[src/rtl/onehot_rr_arbiter_pkg.sv]
// Shared definitions for the round-robin arbiter slice: FSM encoding and a
// width helper usable in parameter context.
package fpga_modules_pkg;

   typedef enum logic [0:0] {
      ST_IDLE = 1'b0,
      ST_BUSY = 1'b1
   } arb_state_e;

   // Smallest r with 2**r >= v; bounded so the shift never reaches the sign bit.
   function automatic int clog2_f(input int v);
      int r;
      r = 0;
      for (int i = 0; i < 31; i++) begin
         if ((1 << i) < v) r = i + 1;
      end
      return r;
   endfunction

endpackage

[src/rtl/onehot_rr_arbiter_if.sv]
// Request/grant bundle between the requesters, the consumer and the arbiter.
// The consumer's done pulse is release_pulse because "release" is a reserved word.
interface onehot_rr_arbiter_if
   import fpga_modules_pkg::*;
#(
   parameter int in_val = 4,
   parameter int idx_w  = clog2_f(in_val)
) ();
   logic [in_val-1:0] req;
   logic              release_pulse;
   logic [in_val-1:0] grant;
   logic              grant_valid;
   logic [idx_w-1:0]  grant_idx;

   modport master (
      output req, release_pulse,
      input  grant, grant_valid, grant_idx
   );

   modport slave (
      input  req, release_pulse,
      output grant, grant_valid, grant_idx
   );
endinterface

[src/rtl/onehot_rr_arbiter_rr_pick.sv]
// Combinational circular first-set search starting at ptr; reusable by other
// arbiters that keep their own pointer.
module rr_pick
   import fpga_modules_pkg::*;
#(
   parameter int in_val = 4,
   parameter int idx_w  = clog2_f(in_val)
) (
   input  logic [in_val-1:0] req,
   input  logic [idx_w-1:0]  ptr,
   output logic [in_val-1:0] pick_onehot,
   output logic [idx_w-1:0]  pick_idx,
   output logic              any
);

   logic [in_val-1:0]   hi_mask;
   logic [2*in_val-1:0] dbl;
   int                  pos;

   // Lower half holds only requests at/after ptr, upper half all requests,
   // so the lowest set bit of the double vector is the circular winner.
   always_comb begin
      hi_mask = '0;
      for (int i = 0; i < in_val; i++) begin
         hi_mask[i] = (i >= int'(ptr));
      end
      dbl = {req, req & hi_mask};
      pos = 0;
      for (int i = 2*in_val-1; i >= 0; i--) begin
         if (dbl[i]) pos = i;
      end
      any         = |req;
      pick_idx    = idx_w'((pos >= in_val) ? (pos - in_val) : pos);
      pick_onehot = '0;
      if (any) pick_onehot[pick_idx] = 1'b1;
   end

endmodule

[src/rtl/onehot_rr_arbiter.sv]
// Round-robin arbiter producing a registered one-hot select that is held until
// the consumer releases it or the requester withdraws.
//
// state   | meaning
// --------+--------------------------------
// ST_IDLE | no grant active, arbitrate req
// ST_BUSY | grant latched, wait for release
module onehot_rr_arbiter
   import fpga_modules_pkg::*;
#(
   parameter int in_val = 4,
   parameter int idx_w  = clog2_f(in_val)
) (
   input  logic                clk,
   input  logic                rst,
   onehot_rr_arbiter_if.slave  bus
);

   arb_state_e        state_q, state_d;
   logic [idx_w-1:0]  ptr_q, ptr_d;
   logic [in_val-1:0] grant_q, grant_d;
   logic              grant_valid_q, grant_valid_d;
   logic [idx_w-1:0]  grant_idx_q, grant_idx_d;

   logic [in_val-1:0] pick_onehot;
   logic [idx_w-1:0]  pick_idx;
   logic              pick_any;

   rr_pick #(
      .in_val (in_val),
      .idx_w  (idx_w)
   ) u_pick (
      .req         (bus.req),
      .ptr         (ptr_q),
      .pick_onehot (pick_onehot),
      .pick_idx    (pick_idx),
      .any         (pick_any)
   );

   always_comb begin
      state_d       = state_q;
      ptr_d         = ptr_q;
      grant_d       = grant_q;
      grant_valid_d = grant_valid_q;
      grant_idx_d   = grant_idx_q;
      case (state_q)
         ST_IDLE: begin
            if (pick_any) begin
               grant_d       = pick_onehot;
               grant_idx_d   = pick_idx;
               grant_valid_d = 1'b1;
               // Explicit wrap so non-power-of-two requester counts rotate correctly.
               ptr_d         = (pick_idx == idx_w'(in_val-1)) ? '0 : pick_idx + idx_w'(1);
               state_d       = ST_BUSY;
            end
         end
         ST_BUSY: begin
            if (bus.release_pulse || !(|(bus.req & grant_q))) begin
               grant_d       = '0;
               grant_valid_d = 1'b0;
               state_d       = ST_IDLE;
            end
         end
         default: state_d = ST_IDLE;
      endcase
   end

   always_ff @(posedge clk or posedge rst) begin
      if (rst) begin
         state_q       <= ST_IDLE;
         ptr_q         <= '0;
         grant_q       <= '0;
         grant_valid_q <= 1'b0;
         grant_idx_q   <= '0;
      end else begin
         state_q       <= state_d;
         ptr_q         <= ptr_d;
         grant_q       <= grant_d;
         grant_valid_q <= grant_valid_d;
         grant_idx_q   <= grant_idx_d;
      end
   end

   assign bus.grant       = grant_q;
   assign bus.grant_valid = grant_valid_q;
   assign bus.grant_idx   = grant_idx_q;

endmodule

[src/flat_wrapper.sv]
// flat-port wrapper written by rule: the top's interface ports become plain ports
module onehot_rr_arbiter_flat import fpga_modules_pkg::*;
#(
   parameter int in_val = 4,
   parameter int idx_w  = clog2_f(in_val)
)
  (clk, rst, bus_req, bus_release_pulse, bus_grant, bus_grant_valid, bus_grant_idx);
  onehot_rr_arbiter_if #(.in_val(in_val), .idx_w(idx_w)) bus_i ();
  input  logic clk;
  input  logic rst;
  input wire logic [$bits(bus_i.req)-1:0] bus_req;
  input wire logic [$bits(bus_i.release_pulse)-1:0] bus_release_pulse;
  output wire logic [$bits(bus_i.grant)-1:0] bus_grant;
  output wire logic [$bits(bus_i.grant_valid)-1:0] bus_grant_valid;
  output wire logic [$bits(bus_i.grant_idx)-1:0] bus_grant_idx;
  assign bus_i.req = bus_req;
  assign bus_i.release_pulse = bus_release_pulse;
  assign bus_grant = bus_i.grant;
  assign bus_grant_valid = bus_i.grant_valid;
  assign bus_grant_idx = bus_i.grant_idx;
  onehot_rr_arbiter #(.in_val(in_val), .idx_w(idx_w)) u_core (.clk(clk), .rst(rst), .bus(bus_i));
endmodule
[config.mk]
export PLATFORM = ihp-sg13g2
export DESIGN_NAME = onehot_rr_arbiter_flat
export DESIGN_NICKNAME = d
export VERILOG_FILES = /design/src/rtl/onehot_rr_arbiter_pkg.sv /design/src/rtl/onehot_rr_arbiter_if.sv /design/src/rtl/onehot_rr_arbiter_rr_pick.sv /design/src/rtl/onehot_rr_arbiter.sv /design/src/flat_wrapper.sv
export SDC_FILE = /design/constraint.sdc
export NUM_CORES = 1
export LEC_CHECK = 0
export BUFFER_PORTS_ARGS = -buffer_cell sg13g2_buf_1
export CAP_MARGIN = 40
export CORE_MARGIN = 24
export CORE_UTILIZATION = 30
export DETAILED_ROUTE_END_ITERATION = 6
export GPL_TIMING_DRIVEN = 1
export PLACE_DENSITY = 0.6
export RECOVER_POWER = 50
export SYNTH_ARGS = -nofsm -noshare
export SYNTH_HDL_FRONTEND = slang
export SYNTH_HIERARCHICAL = 1
export SYNTH_SLANG_ARGS = --single-unit
[constraint.sdc]
create_clock -name clk -period 2.33 [get_ports clk]
set_clock_uncertainty 0.15 [all_clocks]
set_input_delay 0.233 -clock clk [delete_from_list [all_inputs] [get_ports clk]]
set_output_delay 0.233 -clock clk [all_outputs]
set_load 0.03 [all_outputs]
==> impl_metrics.json, run 1 <==
{
  "outcome": "completed",
  "ant_nets": 0,
  "drc_errors": 0,
  "clock_sinks": 10,
  "fin_cells": 92,
  "nets": 101,
  "wl_metal2_mm": 1.06,
  "drive_gt1_frac": 0.0978,
  "firstDrtPassIters": 4,
  "cts_buffer_depth": 2,
  "syn_avg_cell_area_um2": 15.6,
  "power_frac_clock": 0.083,
  "power_leakage_nw": 146,
  "powerDensity_nw_per_um2": 550,
  "worst_slack_ps": 1110,
  "dpl_worst_slack_ps": 1050,
  "intPower_mw": 0.468,
  "finalCritPeriodShare": 0.524,
  "path_max_fanout": 7,
  "total_power_mw": 0.701,
  "finalCriticalPeriod_ps": 1220,
  "taps": 0,
  "post-cts-setup-buffer-count": 0,
  "cts-buffers-inserted": 3,
  "final_util": 0.360,
  "cts.root.buffer_cell": "buf_2",
  "rrSetupSlack_ps": 1110,
  "rsz0062_at_grt": "false",
  "portBuffers": 13,
  "synth_area_leaders": "dfrbpq_1 (41%), o21ai_1 (10%), mux2_1 (7.7%)",
  "startpoint_type": "flip-flop",
  "synth_cell_type_count": 19,
  "synth_top_cell_by_area": "dfrbpq_1",
  "arrival_ps": 1100,
  "ys_ff_latch": 10,
  "wl_metal3_mm": 1.12,
  "fmax_mhz": 819,
  "initial_core_util": 0.335,
  "ios": 14,
  "post_drt_wl_per_cell_um": 23.9,
  "clock_latency_ps": 150,
  "switching_power_mw": 0.232,
  "dp.cells": 89,
  "min_path_type": "reg -> reg",
  "crit_type": "reg -> reg",
  "synth_commonest_cells": "o21ai_1 (13), nand2_1 (11), dfrbpq_1 (10)",
  "switching_share": 0.331,
  "path_clk_slew_ps": 50,
  "wl_metal4_um": 18,
  "grt_usage": 0.0266,
  "ys_seq_area_frac": 0.414,
  "antenna_cells": 0,
  "drt_iter0_markers": 90,
  "antenna_found_initial": 0,
  "post-synth-top-area-fraction": 0.414,
  "maxSlewHeadroom": 0.887,
  "vias": 596,
  "die_x_um": 111,
  "p_comb_frac": 0.382,
  "synth_most_common_cell": "o21ai_1",
  "endpoint_kind": "flip-flop",
  "area_delta_synth_final_pct": 7.50,
  "post_drt_via_cell_ratio": 6.48,
  "setup_viol": 0,
  "htree_levels": 1,
  "worstPathRequired_ps": 2210,
  "drv_fanout": 0,
  "worst_slew_pin_slew_ps": 284,
  "grt_remaining_overflow": 0,
  "peakVddDrop_v": 0.00388,
  "row_count": 15,
  "cts_hold_buf": 0,
  "grt_max_degree": 9,
  "finalSetupTns_ps": 0,
  "die_area_um2": 12300,
  "cts_resized": 0,
  "routed_wirelength_mm": 2.20,
  "synth_warnings": 5,
  "synthFlopType": "dfrbpq_1",
  "grt_pass1_vias": 606,
  "core_um2": 3540,
  "place.gp.congestion": 0.500,
  "syn_area_um2": 1180,
  "slew_viol_final": 0,
  "p_seq_frac": 0.534,
  "synth_nets": 83,
  "grt_pass1_wl_mm": 3.61,
  "die_h_um": 111,
  "syn_inst": 76,
  "hpwl_mm": 1.74,
  "hold_viol": 0,
  "max_cap_violations": 0,
  "tritoncts": "built"
}
-- placed cells by master (no fill, tap or decap) --
cell	Yosys	layout
buf_1	0	15
o21ai_1	13	13
nand2_1	11	11
dfrbpq_1	10	10
inv_1	6	6
mux2_1	5	5
a21oi_1	4	4
a221oi_1	4	4
nor2_1	4	4
nor2b_1	4	4
buf_2	0	3
nand2b_2	3	3
a22oi_1	2	2
nand2b_1	2	2
a21o_2	1	1
xnor2_1	1	1
mux2_2	1	1
inv_4	1	1
or4_1	1	1
nor3_1	1	1
-- worst max-delay path, cell delays in order (launching register included) --
cell and delay (ps):
dfrbpq_1 240, buf_1 170, a21oi_1 100, o21ai_1 100
a21oi_1 120, xnor2_1 120, o21ai_1 90
-- cells by family (layout without fill, tap and decap cells) --
logic type	after synthesis	in the layout	share of synthesized area
buffers and inverters	9	25	0.0766
muxes	6	6	0.0934
DFF	10	10	0.414
xor gates and xnor gates	1	1	0.0123
and+or+nand+nor	26	26	0.194
AOI/OAI and AO/OA	24	24	0.210
-- flip-flops by register name, indices dropped and copies added, names as in the netlist --
register / flops
u_core/ptr_q: 2
u_core/bus.grant: 4
u_core/bus.grant_valid: 1
u_core/bus.grant_idx: 2
u_core/state_q: 1
-- power groups by stage --
stage / Clock (mW) / Sequential [mW] / Combinational [mW]
after floorplan: 0 / 0.409 / 0.179
after global placement: 0 / 0.379 / 0.266
after detailed placement: 0 / 0.379 / 0.267
after CTS: 0.0616 / 0.374 / 0.271
after global routing: 0.0701 / 0.382 / 0.299
final: 0.0585 / 0.375 / 0.268
-- metrics by stage --
stage	cell area, um^2	hold WS, ps
finish	1270	171
global route	1270	175
CTS	1270	173
detailed placement	1250	156
global placement	1250	154
floorplan	1180	148
-- routing by layer --
metal   up-vias  part of all wire  GRT usage
Metal5        -                 0          0
Metal4        0            0.0082          0
Metal3        8              0.51     0.0466
Metal2      282              0.48     0.0614
Metal1      306                 -          -
-- path summary, 6_finish.rpt --
check | start | endpoint | cells past startpoint
max in group asynchronous | rst | u_core/state_q | 3
hold / removal | u_core/bus.grant_valid | u_core/bus.grant_valid | 2
min in group asynchronous | rst | u_core/bus.grant_idx[0] | 2
setup / recovery | u_core/ptr_q[1] | u_core/ptr_q[1] | 6
hold reg to reg | u_core/bus.grant_valid | u_core/bus.grant_valid | 2
setup reg to reg | u_core/ptr_q[1] | u_core/ptr_q[1] | 6
-- area by class of cell --
cell class / instances / area [um^2]
Multi-Input combinational cell: 57 / 604
Fill cell: 237 / 2260
Inverter: 7 / 43.5
Timing Repair Buffer: 15 / 109
Clock buffer: 3 / 27.2
Sequential cell: 10 / 490
Note: power is estimated with default switching activity, not from simulation.
==> inputs of run 2 (changes only) <==
- PLACE_DENSITY: 0.6 -> 0.62
- clock period: 2.33 -> 1.1 ns (I/O delays scaled with it)
==> run 2 against run 1 <==
Total power increased by 130%. Maximum frequency increased by 14%. Die area unchanged. Clock power increased by 120%. Critical endpoint unchanged. Largest cell class unchanged. Largest power group unchanged.
==> impl_metrics.json, run 2 (synthesis gave the netlist of run 1 again) <==
{
  "cts_hold_buf": 0,
  "grt_pass1_vias": 646,
  "final_common_cell": "buf_1",
  "wl_metal2_mm": 1.30,
  "hold_viol": 0,
  "ios": 14,
  "core_um2": 3540,
  "min_path_type": "in -> async",
  "fmax_mhz": 937,
  "die_h_um": 111,
  "worstReg2RegStart": "u_core/ptr_q[0]",
  "taps": 0,
  "clock_sinks": 10,
  "worstPathRequired_ps": 980,
  "peakVddDrop_v": 0.00856,
  "drive_gt1_frac": 0.159,
  "crit_type": "reg -> reg",
  "die_x_um": 111,
  "place.gp.congestion": 0.503,
  "post_drt_via_cell_ratio": 5.92,
  "ant_nets": 0,
  "final_cell_mix": "buf_1 (25), o21ai_1 (13), nand2_1 (10)",
  "row_count": 15,
  "antenna_cells": 0,
  "outcome": "completed",
  "drc_errors": 0,
  "crit_start": "u_core/ptr_q[0]",
  "wl_metal4_um": 61,
  "vias": 633,
  "worst_slack_ps": 33.0,
  "grt_max_degree": 9,
  "register_area_um2": 494,
  "grt_remaining_overflow": 0,
  "cts-buffers-inserted": 3,
  "drt_iter0_markers": 81,
  "nets": 116,
  "startpoint_type": "flip-flop",
  "power_leakage_nw": 138,
  "slew_viol_final": 0,
  "clock_latency_ps": 160,
  "post_drt_wl_per_cell_um": 23.0,
  "dpl_worst_slack_ps": -20.2,
  "hpwl_mm": 1.99,
  "rsz0062_at_grt": "true",
  "multiInputGateArea_um2": 608,
  "grt_usage": 0.0301,
  "endpoint_kind": "flip-flop",
  "powerDensity_nw_per_um2": 1120,
  "place_area_um2": 1370,
  "grt_pass1_wl_mm": 4.02,
  "max_cap_violations": 0,
  "largest_reg_flops": 4,
  "finalCritPeriodShare": 0.970,
  "wl_metal3_mm": 1.10,
  "firstDrtPassIters": 4,
  "drv_fanout": 0,
  "top_layer": "Metal4",
  "path_max_fanout": 4,
  "finish.instance_area_um2": 1420,
  "area_delta_synth_final_pct": 19.8,
  "routed_wirelength_mm": 2.47,
  "cts_buffer_depth": 2,
  "maxSlewHeadroom": 0.909,
  "finalCriticalPeriod_ps": 1070,
  "htree_levels": 1,
  "initial_core_util": 0.335,
  "cts.root.buffer_cell": "buf_2",
  "antenna_found_initial": 0,
  "setup_viol": 0,
  "worst_slew_pin_slew_ps": 227,
  "arrival_ps": 950,
  "path_clk_slew_ps": 50,
  "die_area_um2": 12300,
  "fillCellCount": 232,
  "portBuffers": 13,
  "tritoncts": "built"
}
## run 2: cell types whose count changed in the layout (fill, tap and decap cells not counted), moves of 2 or more
cell	previous run	this run
dfrbpq_1	10	8
buf_2	3	6
buf_1	15	25
dfrbpq_2	0	2
## run 2: worst paths after layout
check | endpoint | slack, ps | depth (start not counted)
worst max-delay path | u_core/ptr_q[1] | 30 | 6
worst min-delay path | u_core/bus.grant_idx[1] | 40 | 2
worst max register to register | u_core/ptr_q[1] | 30 | 6
worst min register to register | u_core/bus.grant_valid | 170 | 2
max in group asynchronous | u_core/ptr_q[0] | 460 | 3
min in group clk | u_core/bus.grant[3] | 50 | 3
## run 2: what timing repair did
item                                    in CTS  in global routing
gates resized for setup                      0                  4
endpoints found under the setup margin       0                  4
setup buffers                                0                  1
## run 2: layer usage
metal   GRT usage  vias to the layer above
Metal2     0.0745                      282
Metal3     0.0487                       12
Metal4          0                        0
Metal5          0                        -
Metal1          -                      339
## run 2: critical path: stages (launching register included)
cell and delay (ps):
dfrbpq_2 200, nand2b_2 100, o21ai_1 60, a221oi_1 160
buf_2 130, xnor2_1 60, o21ai_1 80
## run 2: through the flow
stage	cells	power (mW)	utilization	hold WS, ps	setup TNS [ps]
after floorplan	76	1.24	-	126	0
after global placement	103	1.44	0.388	157	0
after detailed placement	103	1.45	0.388	154	-46.1
after CTS	106	1.58	0.396	42.1	0
after global routing	107	1.70	0.401	49.9	-95.9
final	107	1.59	0.401	42.7	0
## run 2: cell type report
cell class / instances / area share
multi-input cells: 57 / 0.428
flip-flops and latches: 10 / 0.348
repair buffers: 30 / 0.174
inverters: 7 / 0.0307
clock buffers: 3 / 0.0192
## run 2: report_power, final
| group | switching [mW] | internal (mW) | total, mW |
|---|---|---|---|
| clock | 0.0736 | 0.0543 | 0.128 |
| combinational | 0.369 | 0.313 | 0.682 |
| sequential | 0.0770 | 0.708 | 0.785 |
==> inputs of run 3 (changes only) <==
--- a/config.mk
+++ b/config.mk
@@ -9,7 +9,7 @@
 export CAP_MARGIN = 40
-export CORE_MARGIN = 24
-export CORE_UTILIZATION = 30
+export CORE_AREA = 24 24 87 90
 export DETAILED_ROUTE_END_ITERATION = 6
+export DIE_AREA = 0 0 111 114
 export GPL_TIMING_DRIVEN = 1
-export PLACE_DENSITY = 0.62
+export PLACE_DENSITY = 0.54
 export RECOVER_POWER = 50
@@ -17,3 +17,2 @@
 export SYNTH_HDL_FRONTEND = slang
-export SYNTH_HIERARCHICAL = 1
 export SYNTH_SLANG_ARGS = --single-unit
==> constraint.sdc (replaced) <==
create_clock -name clk -period 1.1 [get_ports clk]
set_clock_uncertainty 0.15 [all_clocks]
set_input_delay 0.165 -clock clk [delete_from_list [all_inputs] [get_ports clk]]
set_output_delay 0.165 -clock clk [all_outputs]
set_load 0.03 [all_outputs]
==> run 3 against run 2 <==
Global-route usage down 0.84 points. Area after synthesis shrank 25%. Cell count shrank 21%. Total power is 11% lower. Critical path depth down 1. Synthesized cell count decreased by 28%. Critical path type unchanged.
==> impl_metrics.json, run 3 <==
{
  "outcome": "completed",
  "synth_top_cell_by_area": "dfrbpq_1",
  "finalCritPeriodShare": 0.984,
  "total_power_mw": 1.42,
  "synth_warnings": 1,
  "die_h_um": 114,
  "clock_sinks": 10,
  "row_count": 16,
  "grt_max_degree": 9,
  "ant_nets": 0,
  "r2r-end": "u_core.ptr_q[1]",
  "synth_nets": 62,
  "syn_area_um2": 889,
  "grt_remaining_overflow": 0,
  "max_cap_violations": 0,
  "ys_seq_area_frac": 0.551,
  "synth_commonest_cells": "dfrbpq_1 (10), nand2_1 (7), a21oi_1 (6), inv_1 (6), o21ai_1 (5)",
  "min_path_type": "in -> async",
  "place.gp.congestion": 0.524,
  "nets": 92,
  "drt_iter0_markers": 17,
  "htree_levels": 1,
  "power_leakage_nw": 167,
  "rr_worst_depth": 5,
  "largest_reg_flops": 4,
  "syn_avg_cell_area_um2": 16.2,
  "rsz0062_at_grt": "true",
  "grt_usage": 0.0216,
  "fmax_mhz": 924,
  "taps": 0,
  "post_drt_wl_per_cell_um": 22.1,
  "synth_most_common_cell": "dfrbpq_1",
  "powerDensity_nw_per_um2": 1240,
  "worst_slew_pin_slew_ps": 204,
  "final_cell_mix": "buf_1 (21), dfrbpq_1 (9), buf_2 (7)",
  "drive_gt1_frac": 0.143,
  "worstReg2RegStart": "u_core.ptr_q[1]",
  "antenna_found_initial": 0,
  "crit_end": "u_core.ptr_q[1]",
  "synth_cell_type_count": 16,
  "vias": 486,
  "cts_hold_buf": 0,
  "setup_viol": 0,
  "finalCriticalPeriod_ps": 1080,
  "path_max_fanout": 5,
  "rrSetupSlack_ps": 20,
  "tritoncts": "built",
  "hpwl_mm": 1.52,
  "crit_start": "u_core.ptr_q[1]",
  "clock_latency_ps": 160,
  "firstDrtPassIters": 4,
  "cts.root.buffer_cell": "buf_2",
  "post_drt_via_cell_ratio": 5.79,
  "finalHoldWorstSlack_ps": 104,
  "ys_ff_latch": 10,
  "cts_buffer_depth": 2,
  "peakVddDrop_v": 0.00891,
  "worstPathRequired_ps": 1000,
  "cts-buffers-inserted": 3,
  "slew_viol_final": 0,
  "wl_metal2_um": 874,
  "die_area_um2": 12700,
  "synthFlopType": "dfrbpq_1",
  "post-synth-top-area-fraction": 0.551,
  "routed_wirelength_mm": 1.86,
  "die_x_um": 111,
  "portBuffers": 13,
  "antenna_cells": 0,
  "drc_errors": 0,
  "area_delta_synth_final_pct": 28.0,
  "final_common_cell": "buf_1",
  "hold_viol": 0,
  "startpoint_type": "flip-flop",
  "grt_pass1_wl_mm": 2.98,
  "initial_core_util": 0.234,
  "syn_inst": 55,
  "ios": 14,
  "endpoint_kind": "flip-flop",
  "maxSlewHeadroom": 0.919,
  "core_um2": 3800,
  "wl_metal4_um": 6,
  "drv_fanout": 0,
  "arrival_ps": 980,
  "grt_pass1_vias": 509,
  "path_clk_slew_ps": 60,
  "synth_area_leaders": "dfrbpq_1 (55%), a21oi_1 (6.1%), nand2_1 (5.7%)",
  "wl_metal3_um": 977,
  "crit_type": "reg -> reg"
}
run 3: area by class of cell:
cell class	count	area (um^2)
flip-flops and latches	10	492
repair buffers	26	210
multi-input cells	38	368
clock buffers	4	34.5
inverters	6	32.7
fillers	278	2670
run 3: power by group:
group | internal [mW] | switching, mW
Sequential | 0.714 | 0.0687
Clock | 0.0644 | 0.0783
Combinational | 0.197 | 0.292
run 3: worst max-delay path: stages (launching register included):
cell and delay [ps]:
dfrbpq_2 220, mux2_1 170, a221oi_1 130, buf_2 140
xnor2_1 100, a21oi_1 70
run 3: per-stage QoR:
| stage | utilization | setup slack [ps] | setup TNS, ps | area, um^2 | instances |
|---|---|---|---|---|---|
| finish | 0.299 | 17.5 | 0 | 1140 | 84 |
| global route | 0.299 | -26.4 | -66.0 | 1140 | 84 |
| CTS | 0.295 | 2.97 | 0 | 1120 | 83 |
| detailed placement | 0.286 | -59.0 | -190 | 1090 | 79 |
| global placement | 0.286 | -36.2 | -95.9 | 1090 | 79 |
| floorplan | - | -43.4 | -109 | 891 | 55 |
run 3: worst min-delay path by stage:
stage | startpoint | to
floorplan | u_core.ptr_q[0] | u_core.ptr_q[0]
global placement | u_core.bus.grant[3] | u_core.bus.grant[3]
detailed placement | u_core.bus.grant_idx[1] | u_core.bus.grant_idx[1]
CTS | rst | u_core.ptr_q[1]
global route | rst | u_core.bus.grant[2]
finish | rst | u_core.ptr_q[1]
run 3: routing by layer:
metal	global-route usage	part of all wire	up-vias
Metal1	-	-	253
Metal2	0.0521	0.47	229
Metal3	0.0364	0.53	4
Metal4	0	0.0032	0
Metal5	0	0	-
run 3: cells by family after synthesis:
kind of cell,share of synthesized area
flip-flops,0.551
buffers and inverters,0.0449
AO/OA/AOI/OAI,0.182
multiplexers,0.0204
XOR/XNOR,0.0163
AND/OR/NAND/NOR,0.186
run 3: what timing repair did:
action,in CTS,in global routing
endpoints found under the setup margin,0,7
setup buffers,0,1
endpoints found under the hold margin,0,0
resized for setup,0,3
